<file path="src/rtl/health_pkg.sv">
// Shared types and constants for the player health controller.
// No logic; imported by the interface, the filter and the top.
package health_pkg;

  typedef enum logic [1:0] {
    ALIVE  = 2'd0,
    INVULN = 2'd1,
    DEAD   = 2'd2
  } state_t;

  localparam int SRC_W = 3;

  // Counter width able to hold v-1, never narrower than one bit.
  function automatic int clog2_min1(input int v);
    return ($clog2(v) < 1) ? 1 : $clog2(v);
  endfunction

endpackage

</file>
<file path="src/rtl/health_controller_if.sv">
// Frame/contact inputs and HUD-facing status outputs of the health controller.
// Pure wiring; the slave side is the controller, the master side drives stimulus.
interface health_controller_if #(
  parameter int NUM_SOURCES = 2,
  parameter int LIVES_W     = 2
);
  import health_pkg::*;

  logic                   vsync;
  logic [NUM_SOURCES-1:0] contact;
  logic                   heal;
  logic                   restart;
  logic [LIVES_W-1:0]     lives;
  logic                   player_hurt;
  logic [SRC_W-1:0]       hurt_src;
  logic                   invuln;
  logic                   game_over;

  modport master (
    output vsync, contact, heal, restart,
    input  lives, player_hurt, hurt_src, invuln, game_over
  );

  modport slave (
    input  vsync, contact, heal, restart,
    output lives, player_hurt, hurt_src, invuln, game_over
  );

endinterface

</file>
<file path="src/rtl/contact_filter.sv">
// Per-source contact tolerance counter; qual is combinational on the tick itself.
// Counter updates only on frame ticks; no backpressure.
module contact_filter #(
  parameter int TOLERANCE = 60,
  parameter int TOL_W     = 6
) (
  input  logic clk,
  input  logic reset_n,
  input  logic tick,
  input  logic contact,
  input  logic clear,
  output logic qual
);

  logic [TOL_W-1:0] cnt;
  logic             at_limit;

  assign at_limit = (cnt == TOL_W'(TOLERANCE));
  assign qual     = tick & contact & ~clear & at_limit;

  always_ff @(posedge clk or negedge reset_n) begin
    if (!reset_n) begin
      cnt <= '0;
    end else if (clear) begin
      cnt <= '0;
    end else if (tick) begin
      if (!contact || at_limit) begin
        cnt <= '0;
      end else begin
        cnt <= cnt + TOL_W'(1);
      end
    end
  end

endmodule

</file>
<file path="src/rtl/health_controller.sv">
// Player lives/invulnerability controller: filtered hits, heal, game over, restart.
// Status outputs update one cycle after the causing frame tick; no backpressure.
module health_controller
  import health_pkg::*;
#(
  parameter int MAX_LIVES     = 3,
  parameter int LIVES_W       = 2,
  parameter int NUM_SOURCES   = 2,
  parameter int TOLERANCE     = 60,
  parameter int INVULN_FRAMES = 90
) (
  input  logic                clk,
  input  logic                reset_n,
  health_controller_if.slave  bus
);

  localparam int TOL_W = clog2_min1(TOLERANCE + 1);
  localparam int INV_W = clog2_min1(INVULN_FRAMES + 1);

  state_t               state_q, state_nxt;
  logic [LIVES_W-1:0]   lives_q, lives_nxt, lives_inc;
  logic [INV_W-1:0]     inv_q, inv_nxt;
  logic [SRC_W-1:0]     src_q, src_nxt, hit_src;
  logic                 hurt_q, hurt_nxt;
  logic                 prev_vsync;
  logic                 tick;
  logic                 filt_clear;
  logic                 hit;
  logic [NUM_SOURCES-1:0] qual;

  assign tick       = bus.vsync & ~prev_vsync;
  assign filt_clear = bus.restart | (state_q != ALIVE);
  assign hit        = |qual;
  assign lives_inc  = (lives_q < LIVES_W'(MAX_LIVES)) ? lives_q + LIVES_W'(1) : lives_q;

  always_ff @(posedge clk or negedge reset_n) begin
    if (!reset_n) begin
      prev_vsync <= 1'b0;
    end else begin
      prev_vsync <= bus.vsync;
    end
  end

  for (genvar g = 0; g < NUM_SOURCES; g++) begin : g_src
    contact_filter #(
      .TOLERANCE (TOLERANCE),
      .TOL_W     (TOL_W)
    ) u_filt (
      .clk     (clk),
      .reset_n (reset_n),
      .tick    (tick),
      .contact (bus.contact[g]),
      .clear   (filt_clear),
      .qual    (qual[g])
    );
  end

  // Lowest-numbered qualifying source wins.
  always_comb begin
    hit_src = '0;
    for (int i = NUM_SOURCES - 1; i >= 0; i--) begin
      if (qual[i]) hit_src = SRC_W'(i);
    end
  end

  always_comb begin
    state_nxt = state_q;
    lives_nxt = lives_q;
    inv_nxt   = inv_q;
    src_nxt   = src_q;
    hurt_nxt  = 1'b0;
    if (bus.restart) begin
      state_nxt = ALIVE;
      lives_nxt = LIVES_W'(MAX_LIVES);
      inv_nxt   = '0;
    end else begin
      case (state_q)
        ALIVE: begin
          if (hit) begin
            hurt_nxt = 1'b1;
            src_nxt  = hit_src;
            // Fatal check ignores a coincident heal.
            if (lives_q <= LIVES_W'(1)) begin
              state_nxt = DEAD;
              lives_nxt = '0;
            end else begin
              if (!bus.heal) lives_nxt = lives_q - LIVES_W'(1);
              if (INVULN_FRAMES > 0) begin
                state_nxt = INVULN;
                inv_nxt   = INV_W'(INVULN_FRAMES);
              end
            end
          end else if (bus.heal) begin
            lives_nxt = lives_inc;
          end
        end
        INVULN: begin
          if (bus.heal) lives_nxt = lives_inc;
          if (tick) begin
            if (inv_q <= INV_W'(1)) begin
              inv_nxt   = '0;
              state_nxt = ALIVE;
            end else begin
              inv_nxt = inv_q - INV_W'(1);
            end
          end
        end
        DEAD: begin
          lives_nxt = '0;
        end
        default: begin
          state_nxt = ALIVE;
        end
      endcase
    end
  end

  always_ff @(posedge clk or negedge reset_n) begin
    if (!reset_n) begin
      state_q <= ALIVE;
      lives_q <= LIVES_W'(MAX_LIVES);
      inv_q   <= '0;
      src_q   <= '0;
      hurt_q  <= 1'b0;
    end else begin
      state_q <= state_nxt;
      lives_q <= lives_nxt;
      inv_q   <= inv_nxt;
      src_q   <= src_nxt;
      hurt_q  <= hurt_nxt;
    end
  end

  assign bus.lives       = lives_q;
  assign bus.player_hurt = hurt_q;
  assign bus.hurt_src    = src_q;
  assign bus.invuln      = (state_q == INVULN);
  assign bus.game_over   = (state_q == DEAD);

endmodule
</file>
<file path="src/flat_wrapper.sv">
// flat-port wrapper written by rule: the top's interface ports become plain ports
module health_controller_flat import health_pkg::*;
#(
  parameter int MAX_LIVES     = 3,
  parameter int LIVES_W       = 2,
  parameter int NUM_SOURCES   = 2,
  parameter int TOLERANCE     = 60,
  parameter int INVULN_FRAMES = 90
)
  (clk, reset_n, bus_vsync, bus_contact, bus_heal, bus_restart, bus_lives, bus_player_hurt, bus_hurt_src, bus_invuln, bus_game_over);
  health_controller_if #(.NUM_SOURCES(NUM_SOURCES), .LIVES_W(LIVES_W)) bus_i ();
  input  logic clk;
  input  logic reset_n;
  input wire logic [$bits(bus_i.vsync)-1:0] bus_vsync;
  input wire logic [$bits(bus_i.contact)-1:0] bus_contact;
  input wire logic [$bits(bus_i.heal)-1:0] bus_heal;
  input wire logic [$bits(bus_i.restart)-1:0] bus_restart;
  output wire logic [$bits(bus_i.lives)-1:0] bus_lives;
  output wire logic [$bits(bus_i.player_hurt)-1:0] bus_player_hurt;
  output wire logic [$bits(bus_i.hurt_src)-1:0] bus_hurt_src;
  output wire logic [$bits(bus_i.invuln)-1:0] bus_invuln;
  output wire logic [$bits(bus_i.game_over)-1:0] bus_game_over;
  assign bus_i.vsync = bus_vsync;
  assign bus_i.contact = bus_contact;
  assign bus_i.heal = bus_heal;
  assign bus_i.restart = bus_restart;
  assign bus_lives = bus_i.lives;
  assign bus_player_hurt = bus_i.player_hurt;
  assign bus_hurt_src = bus_i.hurt_src;
  assign bus_invuln = bus_i.invuln;
  assign bus_game_over = bus_i.game_over;
  health_controller #(.MAX_LIVES(MAX_LIVES), .LIVES_W(LIVES_W), .NUM_SOURCES(NUM_SOURCES), .TOLERANCE(TOLERANCE), .INVULN_FRAMES(INVULN_FRAMES)) u_core (.clk(clk), .reset_n(reset_n), .bus(bus_i));
endmodule
</file>
<file path="config.mk">
export PLATFORM = ihp-sg13g2
export DESIGN_NAME = health_controller_flat
export DESIGN_NICKNAME = d
export VERILOG_FILES = /design/src/rtl/health_pkg.sv /design/src/rtl/health_controller_if.sv /design/src/rtl/contact_filter.sv /design/src/rtl/health_controller.sv /design/src/flat_wrapper.sv
export SDC_FILE = /design/constraint.sdc
export NUM_CORES = 1
export LEC_CHECK = 0
export BUFFER_PORTS_ARGS = -buffer_cell sg13g2_buf_1
export CORE_MARGIN = 20
export CORE_UTILIZATION = 60
export CTS_CLUSTER_SIZE = 7
export DETAILED_ROUTE_END_ITERATION = 8
export GPL_TIMING_DRIVEN = 0
export PLACE_DENSITY_LB_ADDON = 0.25
export SLEW_MARGIN = 5
export SYNTH_ARGS = -nofsm -noshare
export SYNTH_HDL_FRONTEND = slang
export SYNTH_HIERARCHICAL = 1
export SYNTH_SLANG_ARGS = --single-unit
</file>
<file path="constraint.sdc">
create_clock -name clk -period 4 [get_ports clk]
set_input_delay 0.8 -clock clk [delete_from_list [all_inputs] [get_ports clk]]
set_output_delay 0.8 -clock clk [all_outputs]
set_load 0.005 [all_outputs]
</file>
-- Word level (Yosys, flattened, before mapping)
Cells that the tools add are included.
- register bits: 28
- eq/ne operators: 10
- order comparisons: 3
- reductions and logical operators: 14
- add/subtract/negate cells: 5
- bitwise gates (word level): 11
- multiplexer cells: 30
- operators with widths (cell ; number):
    6-bit two-way mux ; 6
    7-bit two-way mux ; 5
    2-bit two-way mux ; 11
    7-bit one-hot mux with 2 select lines ; 1
    6-bit by 1-bit adder with 6-bit output (second input constant) ; 2
    6-bit equality test (second input constant) ; 2
    2-bit one-hot mux with 3 select lines ; 2
    3-bit by 2-bit inequality test with 1-bit output (second input constant) ; 3
    4-bit AND reduction ; 2
    1-bit AND ; 7
    7-bit by 1-bit <= comparator with 1-bit output (second input constant) ; 1
    7-bit by 1-bit subtractor with 7-bit output (second input constant) ; 1
    1-bit two-way mux ; 5
    5-bit inequality test (second input constant) ; 1
    2-bit nonzero test ; 2
    4-bit nonzero test ; 1
    3-bit inequality test (second input constant) ; 1
    1-bit inverter ; 3
    3-bit AND reduction ; 1
    3-bit nonzero test ; 1
    2-bit by 1-bit adder with 2-bit output (second input constant) ; 1
    2-bit by 1-bit equality test with 1-bit output (second input constant) ; 1
    2-bit equality test (second input constant) ; 1
    2-bit by 1-bit <= comparator with 1-bit output (second input constant) ; 1
    other kinds (9) ; 11

-- Depth between registers and ports, before layout
Gate-level depths: netlist (run 1).
- word-level depth: 9
- gate-level depth with buffers: 10
- gate-level depth less buffers: 9

-- Hierarchy
The synthesis (run 1) kept the hierarchy.
- by module, submodules not included (module ; instances ; area an instance (um^2) ; cells each):
    health_controller ; 1 ; 1495.0 ; 97
    contact_filter ; 2 ; 703.9 ; 47

-- Least setup slack after synthesis (run 1)
OpenSTA, ideal clock, no wires.
- path type: input to register
- start point: input port bus_restart
- end point: register u_core.inv_q[4]
- slack: 1.575 ns
- arrival: 2.306 ns
- stages: 10
- setup time: 0.119 ns
- cell sequence: buf_4 nor3_1 inv_1 nand2b_1 nor3_1 or2_2 a22oi_1 nor4_2 mux2_1 a21o_1
- longest elaborated chain between the ends: 7
- elaborated cells between the ends (all ways): 13
- those cells by class: eq/ne: 3; mux: 1; bitwise: 6; reduce/logical: 3
- ends and longest elaborated chain (item ; RTL line ; RTL):
    start: declaration ; flat_wrapper.sv:17 ; input wire logic [$bits(bus_i.restart)-1:0] bus_restart;
    1-bit OR ; health_controller.sv:32 ; assign filt_clear = bus.restart | (state_q != ALIVE);
    net u_core.filt_clear ; health_controller.sv:27 ; logic filt_clear;
    1-bit inverter ; contact_filter.sv:19 ; assign qual = tick & contact & ~clear & at_limit;
    1-bit AND (2 in a row) ; contact_filter.sv:19 ;
    net u_core.qual[1] ; health_controller.sv:29 ; logic [NUM_SOURCES-1:0] qual;
    2-bit OR reduction ; health_controller.sv:33 ; assign hit = |qual;
    3-bit by 2-bit inequality test with 1-bit output (no line) ; - ;
    4-bit AND reduction (no line) ; - ;
    end signal: assignment ; health_controller.sv:128 ; inv_q <= inv_nxt;
    end: declaration ; health_controller.sv:22 ; logic [INV_W-1:0] inv_q, inv_nxt;
The timed path passes the listed nets, and every way through them passes these cells.
A chain may end at the register's enable or synchronous reset.

-- Worst setup path after layout (run 1)
- start point: input port bus_restart
- end point: register u_core.inv_q[3]
Same word-level chain as after synthesis.

==> results_dict.tcl, run 1 <==
set metrics [dict create \
    slew_violations 0 \
    via_per_inst 6.951 \
    drt_pass1_iterations 4 \
    ant_nets 0 \
    r2r_slack_ns 1.68 \
    setup_violations 0 \
    die_w_um 109.6 \
    cts_buffer_depth 2 \
    fp-row-count 17 \
    wl_metal4_um 535 \
    tightest_slew_ns 0.2782 \
    tap_cells 0 \
    gr-total-overflow 0 \
    htreeDepth 2 \
    synth_area_leaders "dfrbpq_1 (44%), nor2_1 (5.0%), a21oi_1 (4.7%), o21ai_1 (4.7%), a21o_1 (3.5%)" \
    clk_pin_slew_ns 0.08 \
    grt_pass1_vias 1461 \
    cp.required_ns 4.10 \
    final.fill_count 212 \
    path_class "in -> reg" \
    total_leakage_power_nw 98.95 \
    cp.arrival_ns 2.80 \
    final.setup.tns_ns 0 \
    wl_metal2_um 2690 \
    hold_buffers 0 \
    slew_headroom_pct 88.90 \
    cts_tree "built" \
    port_buffers 11 \
    drv_fanout 0 \
    layout_worst_path_cycle_share_pct 67.50 \
    rsz0062_at_grt "false" \
    grt_max_degree 9 \
    fin_worst_skew_ns 0.004350 \
    wl_per_cell_um 23.44 \
    p_total_mw 0.4606 \
    syn_area_per_cell_um2 15.20 \
    setup.worst_path.end "u_core/inv_q[3]$_DFFE_PN0P_" \
    ys.flop_type "dfrbpq_1" \
    antenna_found_initial 0 \
    grt_pass1_wl_um 8496 \
    via_count 1550 \
    drv_cap 0 \
    core-area_um2 4442 \
    finalWirelength_um 5228 \
    cts_sinks 26 \
    vdd_drop_max_uv 1269 \
    die_h_um 109.6 \
    cts_buffers 5 \
    detail_route.drc_violations 0 \
    final_util_pct 70.71 \
    die_area_um2 12000 \
    min_path_type "reg -> reg" \
    final_hold_viol_count 0 \
    num_antenna_cells 0 \
    cts_resized 0 \
    globalplace.congestion 0.4919 \
    drive_above_1_share_pct 8.072 \
    syn_inst 191 \
    detailed_place_hpwl_um 4045 \
    endpoint_kind "flip-flop" \
    r2r_start "u_core/state_q[1]$_DFFE_PN0P_" \
    root_buffer "buf_2" \
    crit_start "bus_restart" \
    ys_seq_area_share_pct 43.88 \
    pin_count 15 \
    cp_max_fo 8 \
    status "finished clean" \
    synth_top_area_share_pct 43.88 \
    cts_setup_buffers 0 \
    r2r_end "u_core/inv_q[3]$_DFFE_PN0P_" \
    clk_latency_ns 0.21 \
    syn_to_final_growth_pct 8.188 \
    syn-cell-area_um2 2903 \
    p_per_area_nw_per_um2 146.7 \
    max_freq_mhz 370.4 \
    yosys_warnings 6 \
    grt_use_total_pct 6.182 \
    synth_top_area_cell "dfrbpq_1" \
    reg2regPathDepth 12 \
    start_util_pct 65.36 \
    final_nets 230 \
    critPathLaunchType "input port" \
    synth_cell_types 31 \
    final_cell_mix "buf_1 (26), dfrbpq_1 (26), nor2_1 (20)" \
    drt_iter0_markers 138 \
    period_needed_ns 2.700 \
    dr_wl_metal3_um 2002 \
    synth_seq_cells 26 \
    whs_ns 0.2977 \
]
## synthesized netlist by cell type (4+ instances only)
| master | instances |
|---|---|
| nand2_1 | 12 |
| a21o_1 | 8 |
| dfrbpq_1 | 26 |
| a22oi_1 | 6 |
| inv_1 | 13 |
| nand2b_1 | 8 |
| nor2b_1 | 10 |
| nor3_1 | 10 |
| nor2_1 | 20 |
| nor4_1 | 6 |
| nand4_1 | 7 |
| o21ai_1 | 15 |
| a21oi_1 | 15 |
| nand3_1 | 6 |
| or2_1 | 4 |
## per-stage QoR
step / instance area (um2) / cells / setup slack, ns
after floorplan: 2910 / 192 / 1.575
after global placement: 2990 / 203 / 1.293
after detailed placement: 3084 / 216 / 1.079
after CTS: 3141 / 223 / 1.304
after global routing: 3141 / 223 / 1.136
final: 3141 / 223 / 1.300
## report_power, final
part	switching, mW	internal, mW	total (mW)
registers	0.00142	0.349	0.351
clock network	0.0552	0.0267	0.0820
logic	0.0168	0.0108	0.0276
total	0.0735	0.387	0.461
## cells by family after synthesis
group,Yosys count,synth area share (%)
AND/OR/NAND/NOR,96,30.31
AO/OA/AOI/OAI,46,16.12
flip-flops,26,43.88
buffers and inverters,20,8.188
multiplexers,2,1.250
other,1,0.2500
## worst min-delay path by stage
stage / from / to / slack (ns) / depth (start not counted)
finish: u_core/bus.hurt_src[0]$_DFFE_PN0P_ / u_core/bus.hurt_src[0]$_DFFE_PN0P_ / 0.30 / 2
detailed placement: u_core/bus.hurt_src[0]$_DFFE_PN0P_ / u_core/bus.hurt_src[0]$_DFFE_PN0P_ / 0.28 / 2
global placement: u_core/bus.hurt_src[0]$_DFFE_PN0P_ / u_core/bus.hurt_src[0]$_DFFE_PN0P_ / 0.27 / 2
CTS: u_core/bus.hurt_src[0]$_DFFE_PN0P_ / u_core/bus.hurt_src[0]$_DFFE_PN0P_ / 0.31 / 2
global route: u_core/bus.hurt_src[0]$_DFFE_PN0P_ / u_core/bus.hurt_src[0]$_DFFE_PN0P_ / 0.32 / 2
floorplan: u_core/bus.hurt_src[0]$_DFFE_PN0P_ / u_core/bus.hurt_src[0]$_DFFE_PN0P_ / 0.27 / 2
## flip-flops by register name, summed over array words and instances (netlist names)
register and flops:
u_core/bus.hurt_src 1, u_core/bus.lives 2, u_core/bus.player_hurt 1, u_core/g_src.u_filt/cnt 12, u_core/inv_q 7, u_core/prev_vsync 1, u_core/state_q 2
## critical path, cell delays in order
cell and delay [ns]:
buf_4 0.06, buf_1 0.15, nor3_1 0.28, inv_1 0.10
buf_1 0.15, nand2b_1 0.18, nor3_1 0.25, or2_2 0.19
a22oi_1 0.14, nor3_1 0.17, mux2_1 0.20, a21o_1 0.12
## layer usage
layer / global-route usage, % / vias to the layer above / part of all wire, %
Metal2: 17.14 / 687 / 51
Metal5: 0 / - / 0
Metal1: - / 749 / -
Metal4: 0.8294 / 0 / 10
Metal3: 8.069 / 114 / 38
## final cells by class
class | count | area (um2) | share of cell area, %
Inverter | 13 | 70.76 | 2.253
Clock buffer | 5 | 45.36 | 1.444
Sequential cell | 26 | 1274 | 40.55
Tie cell | 2 | 14.52 | 0.4622
Clock inverter | 2 | 10.89 | 0.3466
Buffer | 7 | 166.9 | 5.315
Multi-Input combinational cell | 144 | 1384 | 44.08
Timing Repair Buffer | 24 | 174.2 | 5.546
(Power assumes the default switching activity.)
==> run 2, diff against run 1 <==
--- a/config.mk
+++ b/config.mk
@@ -7,7 +7,7 @@
 export LEC_CHECK = 0
 export BUFFER_PORTS_ARGS = -buffer_cell sg13g2_buf_1
 export CORE_MARGIN = 20
-export CORE_UTILIZATION = 60
+export CORE_UTILIZATION = 53
 export CTS_CLUSTER_SIZE = 7
 export DETAILED_ROUTE_END_ITERATION = 8
 export GPL_TIMING_DRIVEN = 0
==> constraint.sdc (replaced) <==
create_clock -name clk -period 2.3 [get_ports clk]
set_input_delay 0.46 -clock clk [delete_from_list [all_inputs] [get_ports clk]]
set_output_delay 0.46 -clock clk [all_outputs]
set_load 0.005 [all_outputs]
==> run 2 against run 1 <==
Register-to-register slack worse by 1.5 ns. Sequential power up 75%. Via count down 5.5%. Critical path type unchanged. Global-route usage down 0.48 points. Sequential share of layout area down 0.53 points. Core utilization down 7.0 points. Critical endpoint is now u_core/inv_q[4]$_DFFE_PN0P_. Final cell count unchanged. Die area up 8.3%.
==> results_dict.tcl, run 2 (synthesis gave the netlist of run 1 again) <==
set metrics [dict create \
    num_antenna_cells 0 \
    final_hold_viol_count 0 \
    detailed_place_hpwl_um 3703 \
    grt_max_degree 9 \
    path_class "in -> reg" \
    drt_iter0_markers 66 \
    detail_route.drc_violations 0 \
    cts_setup_buffers 0 \
    regMostFlops "u_core/g_src.u_filt/cnt" \
    wl_per_cell_um 21.72 \
    critPathLaunchType "input port" \
    endpoint_kind "flip-flop" \
    placed_cell_area_um2 3084 \
    start_util_pct 58.10 \
    layout_worst_path_cycle_share_pct 92.86 \
    final_cell_mix "buf_1 (26), dfrbpq_1 (26), nor2_1 (20)" \
    antenna_found_initial 0 \
    p_per_area_nw_per_um2 266.4 \
    drt_pass1_iterations 4 \
    fin_worst_skew_ns 0.003318 \
    cp_max_fo 8 \
    final_area_um2 3182 \
    slew_violations 0 \
    reg.largest.list "u_core/g_src.u_filt/cnt: 12 flops, u_core/inv_q: 7 flops" \
    rsz0062_at_grt "false" \
    die_h_um 114.0 \
    final.fill_count 251 \
    pwr-share-comb_pct 5.7 \
    cts_buffers 5 \
    final.setup.tns_ns 0 \
    drv_fanout 0 \
    clk_latency_ns 0.20 \
    hold_buffers 0 \
    via_count 1465 \
    tap_cells 0 \
    finalWirelength_um 4844 \
    vdd_drop_max_uv 2057 \
    total_leakage_power_nw 131.6 \
    tightest_slew_ns 0.2572 \
    switchingPower_mw 0.1330 \
    die_area_um2 13000 \
    max_freq_mhz 468.2 \
    cts_tree "built" \
    drive_above_1_share_pct 8.969 \
    core-area_um2 4997 \
    cts_resized 0 \
    via_per_inst 6.570 \
    cp.arrival_ns 2.22 \
    cts_sinks 26 \
    die_w_um 114.0 \
    p_total_mw 0.8479 \
    multiInputGateArea_um2 1399 \
    fp-row-count 18 \
    grt_pass1_wl_um 8366 \
    root_buffer "buf_4" \
    status "finished clean" \
    worstPathCellList "buf_4 > buf_1 > nor3_2 > inv_1 > buf_1 > nand2b_1 > nor3_1 > or2_2 > a22oi_1 > nor4_2 > mux2_1 > a21o_1" \
    htreeDepth 2 \
    sw_frac_of_total_pct 15.69 \
    p_int_mw 0.7148 \
    pin_count 15 \
    syn_to_final_growth_pct 9.625 \
    cp.required_ns 2.39 \
    grt_use_total_pct 5.706 \
    dp.cells 216 \
    slew_headroom_pct 89.74 \
    ff_latch_area_um2 1274 \
    drv_cap 0 \
    clk_pin_slew_ns 0.05 \
    final_nets 230 \
    port_buffers 11 \
    gr-total-overflow 0 \
    power_frac_clock_pct 21.7 \
    cpMostUsedCell "buf_1" \
    largest_register_ffs 12 \
    final_util_pct 63.69 \
    critPathSlowestCell "nor3_1" \
    power_frac_seq_pct 72.5 \
    setup_violations 0 \
    grt_pass1_vias 1447 \
    ant_nets 0 \
    min_path_type "reg -> reg" \
    critPathMaxStageDelay_ns 0.20 \
    instances_no_fill 223 \
    globalplace.congestion 0.4876 \
    period_needed_ns 2.136 \
    cts_buffer_depth 2 \
]
## run 2: changes by cell type in the layout (fill, tap and decap cells not counted)
cell | before | now
buf_4 | 1 | 6
nor3_2 | 0 | 2
buf_2 | 5 | 0
nor3_1 | 10 | 8
## run 2: worst max-delay path, delay by kind of cell
family,cells,cell delay (ns)
AOI/OAI and AO/OA,2,0.24
buffers and inverters,4,0.43
and+or+nand+nor,5,0.91
muxes,1,0.20
## run 2: area by class of cell
| class | instances | share of cell area [%] |
|---|---|---|
| multi-input cells | 144 | 43.96 |
| plain buffers | 7 | 5.245 |
| repair buffers | 24 | 5.473 |
| clock inverters | 2 | 0.3421 |
| inverters | 13 | 2.223 |
| tie cells | 2 | 0.4561 |
| clock buffers | 5 | 2.280 |
| flip-flops and latches | 26 | 40.02 |
## run 2: power groups by stage
stage	clock, mW	combinational, mW	sequential [mW]
after global routing	0.212	0.0533	0.614
after floorplan	0	0.0275	0.624
after global placement	0	0.0417	0.624
after CTS	0.190	0.0474	0.615
final	0.184	0.0485	0.615
after detailed placement	0	0.0473	0.624
## run 2: layer usage
layer,GRT usage [%],up-vias,routed length (um),share of wire [%]
Metal5,0,-,0,0
Metal4,0,0,124,2.6
Metal3,8.773,44,2103,43
Metal2,14.81,667,2616,54
Metal1,-,754,-,-
## run 2: per-stage QoR
step / setup slack, ns / hold WS, ns
3_3_place_gp: -0.08821 / 0.2725
3_5_place_dp: -0.1987 / 0.2813
4_1_cts: 0.02223 / 0.2961
5_1_grt: 0.04875 / 0.3240
6_report: 0.1642 / 0.2938
2_1_floorplan: 0.2148 / 0.2689
## run 2: worst paths after layout
kind	startpoint	to	slack, ns	cells after the start
setup / recovery	bus_restart	u_core/inv_q[4]$_DFFE_PN0P_	0.16	12
hold / removal	u_core/bus.hurt_src[0]$_DFFE_PN0P_	u_core/bus.hurt_src[0]$_DFFE_PN0P_	0.29	2
setup reg to reg	u_core/state_q[1]$_DFFE_PN0P_	u_core/inv_q[4]$_DFFE_PN0P_	0.22	12
hold reg to reg	u_core/bus.hurt_src[0]$_DFFE_PN0P_	u_core/bus.hurt_src[0]$_DFFE_PN0P_	0.29	2
max in group asynchronous	reset_n	u_core/bus.hurt_src[0]$_DFFE_PN0P_	1.45	3
min in group asynchronous	reset_n	u_core/inv_q[6]$_DFFE_PN0P_	0.72	3
==> run 3, diff against run 2 <==
--- a/config.mk
+++ b/config.mk
@@ -11,7 +11,7 @@
 export CTS_CLUSTER_SIZE = 7
 export DETAILED_ROUTE_END_ITERATION = 8
 export GPL_TIMING_DRIVEN = 0
-export PLACE_DENSITY_LB_ADDON = 0.25
+export PLACE_DENSITY = 0.81
 export SLEW_MARGIN = 5
 export SYNTH_ARGS = -nofsm -noshare
 export SYNTH_HDL_FRONTEND = slang
==> run 3 against run 2 <==
Combinational power increased by 2%. Total power decreased by 0.32%. Critical path depth did not move. Cell area increased by 0.23%. Via count grew 5.7%. Fmax increased by 1.2%. Clock skew rose by 0.0024 ns. Non-clock buffer count did not move. First-iteration DRC count grew 76%. Sequential cell count unchanged. Sequential power about the same.
==> results_dict.tcl, run 3 (synthesis gave the netlist of run 1 again) <==
set metrics [dict create \
    status "finished clean" \
    root_buffer "buf_4" \
    power_frac_clock_pct 21.3 \
    layout_setup_ws_ns 0.1904 \
    clk_latency_ns 0.20 \
    die_h_um 114.0 \
    final_nets 230 \
    final_hold_viol_count 0 \
    regMostFlops "u_core/g_src.u_filt/cnt" \
    syn_to_final_growth_pct 9.875 \
    start_util_pct 58.10 \
    endpoint_kind "flip-flop" \
    grt_pass1_vias 1500 \
    total_leakage_power_nw 127.7 \
    num_antenna_cells 0 \
    slew_headroom_pct 90.26 \
    rsz0062_at_grt "false" \
    htreeDepth 2 \
    drv_cap 0 \
    period_needed_ns 2.110 \
    reg.largest.list "u_core/g_src.u_filt/cnt: 12 flops, u_core/inv_q: 7 flops" \
    tightest_slew_ns 0.2442 \
    fp-row-count 18 \
    critPathSlowestCell "nand2b_1" \
    via_count 1549 \
    drt_iter0_markers 116 \
    largest_register_ffs 12 \
    drive_above_1_share_pct 9.417 \
    core-area_um2 4997 \
    path_class "in -> reg" \
    drv_fanout 0 \
    die_w_um 114.0 \
    clk_pin_slew_ns 0.05 \
    slew_violations 0 \
    vdd_drop_max_uv 2840 \
    detailed_place_hpwl_um 4125 \
    cts_buffer_depth 2 \
    min_path_type "reg -> reg" \
    critPathMaxStageDelay_ns 0.20 \
    switchingPower_mw 0.1302 \
    max_freq_mhz 474.0 \
    power_frac_seq_pct 72.8 \
    grt_pass1_wl_um 8769 \
    gr-total-overflow 0 \
    p_per_area_nw_per_um2 265.0 \
    cp.arrival_ns 2.19 \
    drt_pass1_iterations 4 \
    tap_cells 0 \
    p_int_mw 0.7149 \
    ant_nets 0 \
    grt_use_total_pct 5.942 \
    antenna_found_initial 0 \
    cts_sinks 26 \
    worstPathCellList "buf_4 > buf_1 > nor3_2 > inv_1 > buf_1 > nand2b_1 > nor3_2 > or2_2 > a22oi_1 > nor4_2 > mux2_1 > a21o_1" \
    pwr-share-comb_pct 5.9 \
    hold_buffers 0 \
    dp_slack_ns -0.2130 \
    setup_violations 0 \
    final_cell_mix "buf_1 (26), dfrbpq_1 (26), nor2_1 (20)" \
    pin_count 15 \
    dp.cells 216 \
    cts_tree "built" \
    finalWirelength_um 5264 \
    sw_frac_of_total_pct 15.40 \
    via_per_inst 6.946 \
    grt_max_degree 9 \
    critPathLaunchType "input port" \
    cp.required_ns 2.38 \
    cp_max_fo 8 \
    instances_no_fill 223 \
    detail_route.drc_violations 0 \
    port_buffers 11 \
    layout_worst_path_cycle_share_pct 91.72 \
    die_area_um2 13000 \
    wl_per_cell_um 23.61 \
    globalplace.congestion 0.4858 \
    fin_worst_skew_ns 0.005672 \
    cts_buffers 5 \
]
[run 3: changes by cell type in the layout (fill, tap and decap cells not counted)]
cell | before | now
nor3_1 | 8 | 7
nor3_2 | 2 | 3
[run 3: stage by stage]
stage                     hold WS, ns  instance area, um2  util [%]  power [mW]  TNS, ns
after floorplan                0.2689                2910         -      0.6515        0
after global placement         0.2742                2990     59.84      0.6655  -0.1950
after detailed placement       0.2822                3084     61.73      0.6725  -0.8928
after CTS                      0.3027                3175     63.54      0.8477        0
after global routing           0.3150                3190     63.83      0.8699        0
final                          0.3015                3190     63.83      0.8452        0
[run 3: path summary, 6_finish.rpt]
kind / slack [ns] / depth (start not counted) / to / from
worst max register to register: 0.26 / 12 / u_core/inv_q[4]$_DFFE_PN0P_ / u_core/state_q[1]$_DFFE_PN0P_
worst min register to register: 0.30 / 2 / u_core/bus.hurt_src[0]$_DFFE_PN0P_ / u_core/bus.hurt_src[0]$_DFFE_PN0P_
worst min-delay path: 0.30 / 2 / u_core/bus.hurt_src[0]$_DFFE_PN0P_ / u_core/bus.hurt_src[0]$_DFFE_PN0P_
min in group asynchronous: 0.69 / 3 / u_core/g_src[1].u_filt/cnt[2]$_DFFE_PN0P_ / reset_n
max in group asynchronous: 1.46 / 3 / u_core/g_src[1].u_filt/cnt[1]$_DFFE_PN0P_ / reset_n
worst max-delay path: 0.19 / 12 / u_core/inv_q[4]$_DFFE_PN0P_ / bus_restart
[run 3: area by class of cell]
class / count / area (um2)
Inverter: 13 / 70.76
Sequential cell: 26 / 1274
Fill cell: 262 / 1807
Buffer: 7 / 166.9
Tie cell: 2 / 14.52
Timing Repair Buffer: 24 / 174.2
Clock inverter: 2 / 10.89
Multi-Input combinational cell: 144 / 1406
Clock buffer: 5 / 72.58
[run 3: critical path: cells and delay by family]
family / cells / cell delay (ns)
mux: 1 / 0.19
buf+inv: 4 / 0.44
compound gates: 2 / 0.25
simple gates: 5 / 0.86
[run 3: layer usage]
metal / up-vias / track usage, % / wire [um]
Metal1: 748 / - / -
Metal5: - / 0 / 1
Metal3: 94 / 8.603 / 2203
Metal4: 2 / 0.3768 / 465
Metal2: 705 / 15.75 / 2593
[run 3: power groups by stage]
stage / Combinational (mW) / Sequential [mW] / Clock (mW)
global route: 0.0545 / 0.614 / 0.201
detailed placement: 0.0484 / 0.624 / 0
global placement: 0.0413 / 0.624 / 0
finish: 0.0497 / 0.615 / 0.180
floorplan: 0.0275 / 0.624 / 0
CTS: 0.0489 / 0.615 / 0.183
[run 3: what timing repair did]
item	4_1_cts	5_1_grt
resized for setup	1	2
setup endpoints to repair	2	2
setup buffers	0	0
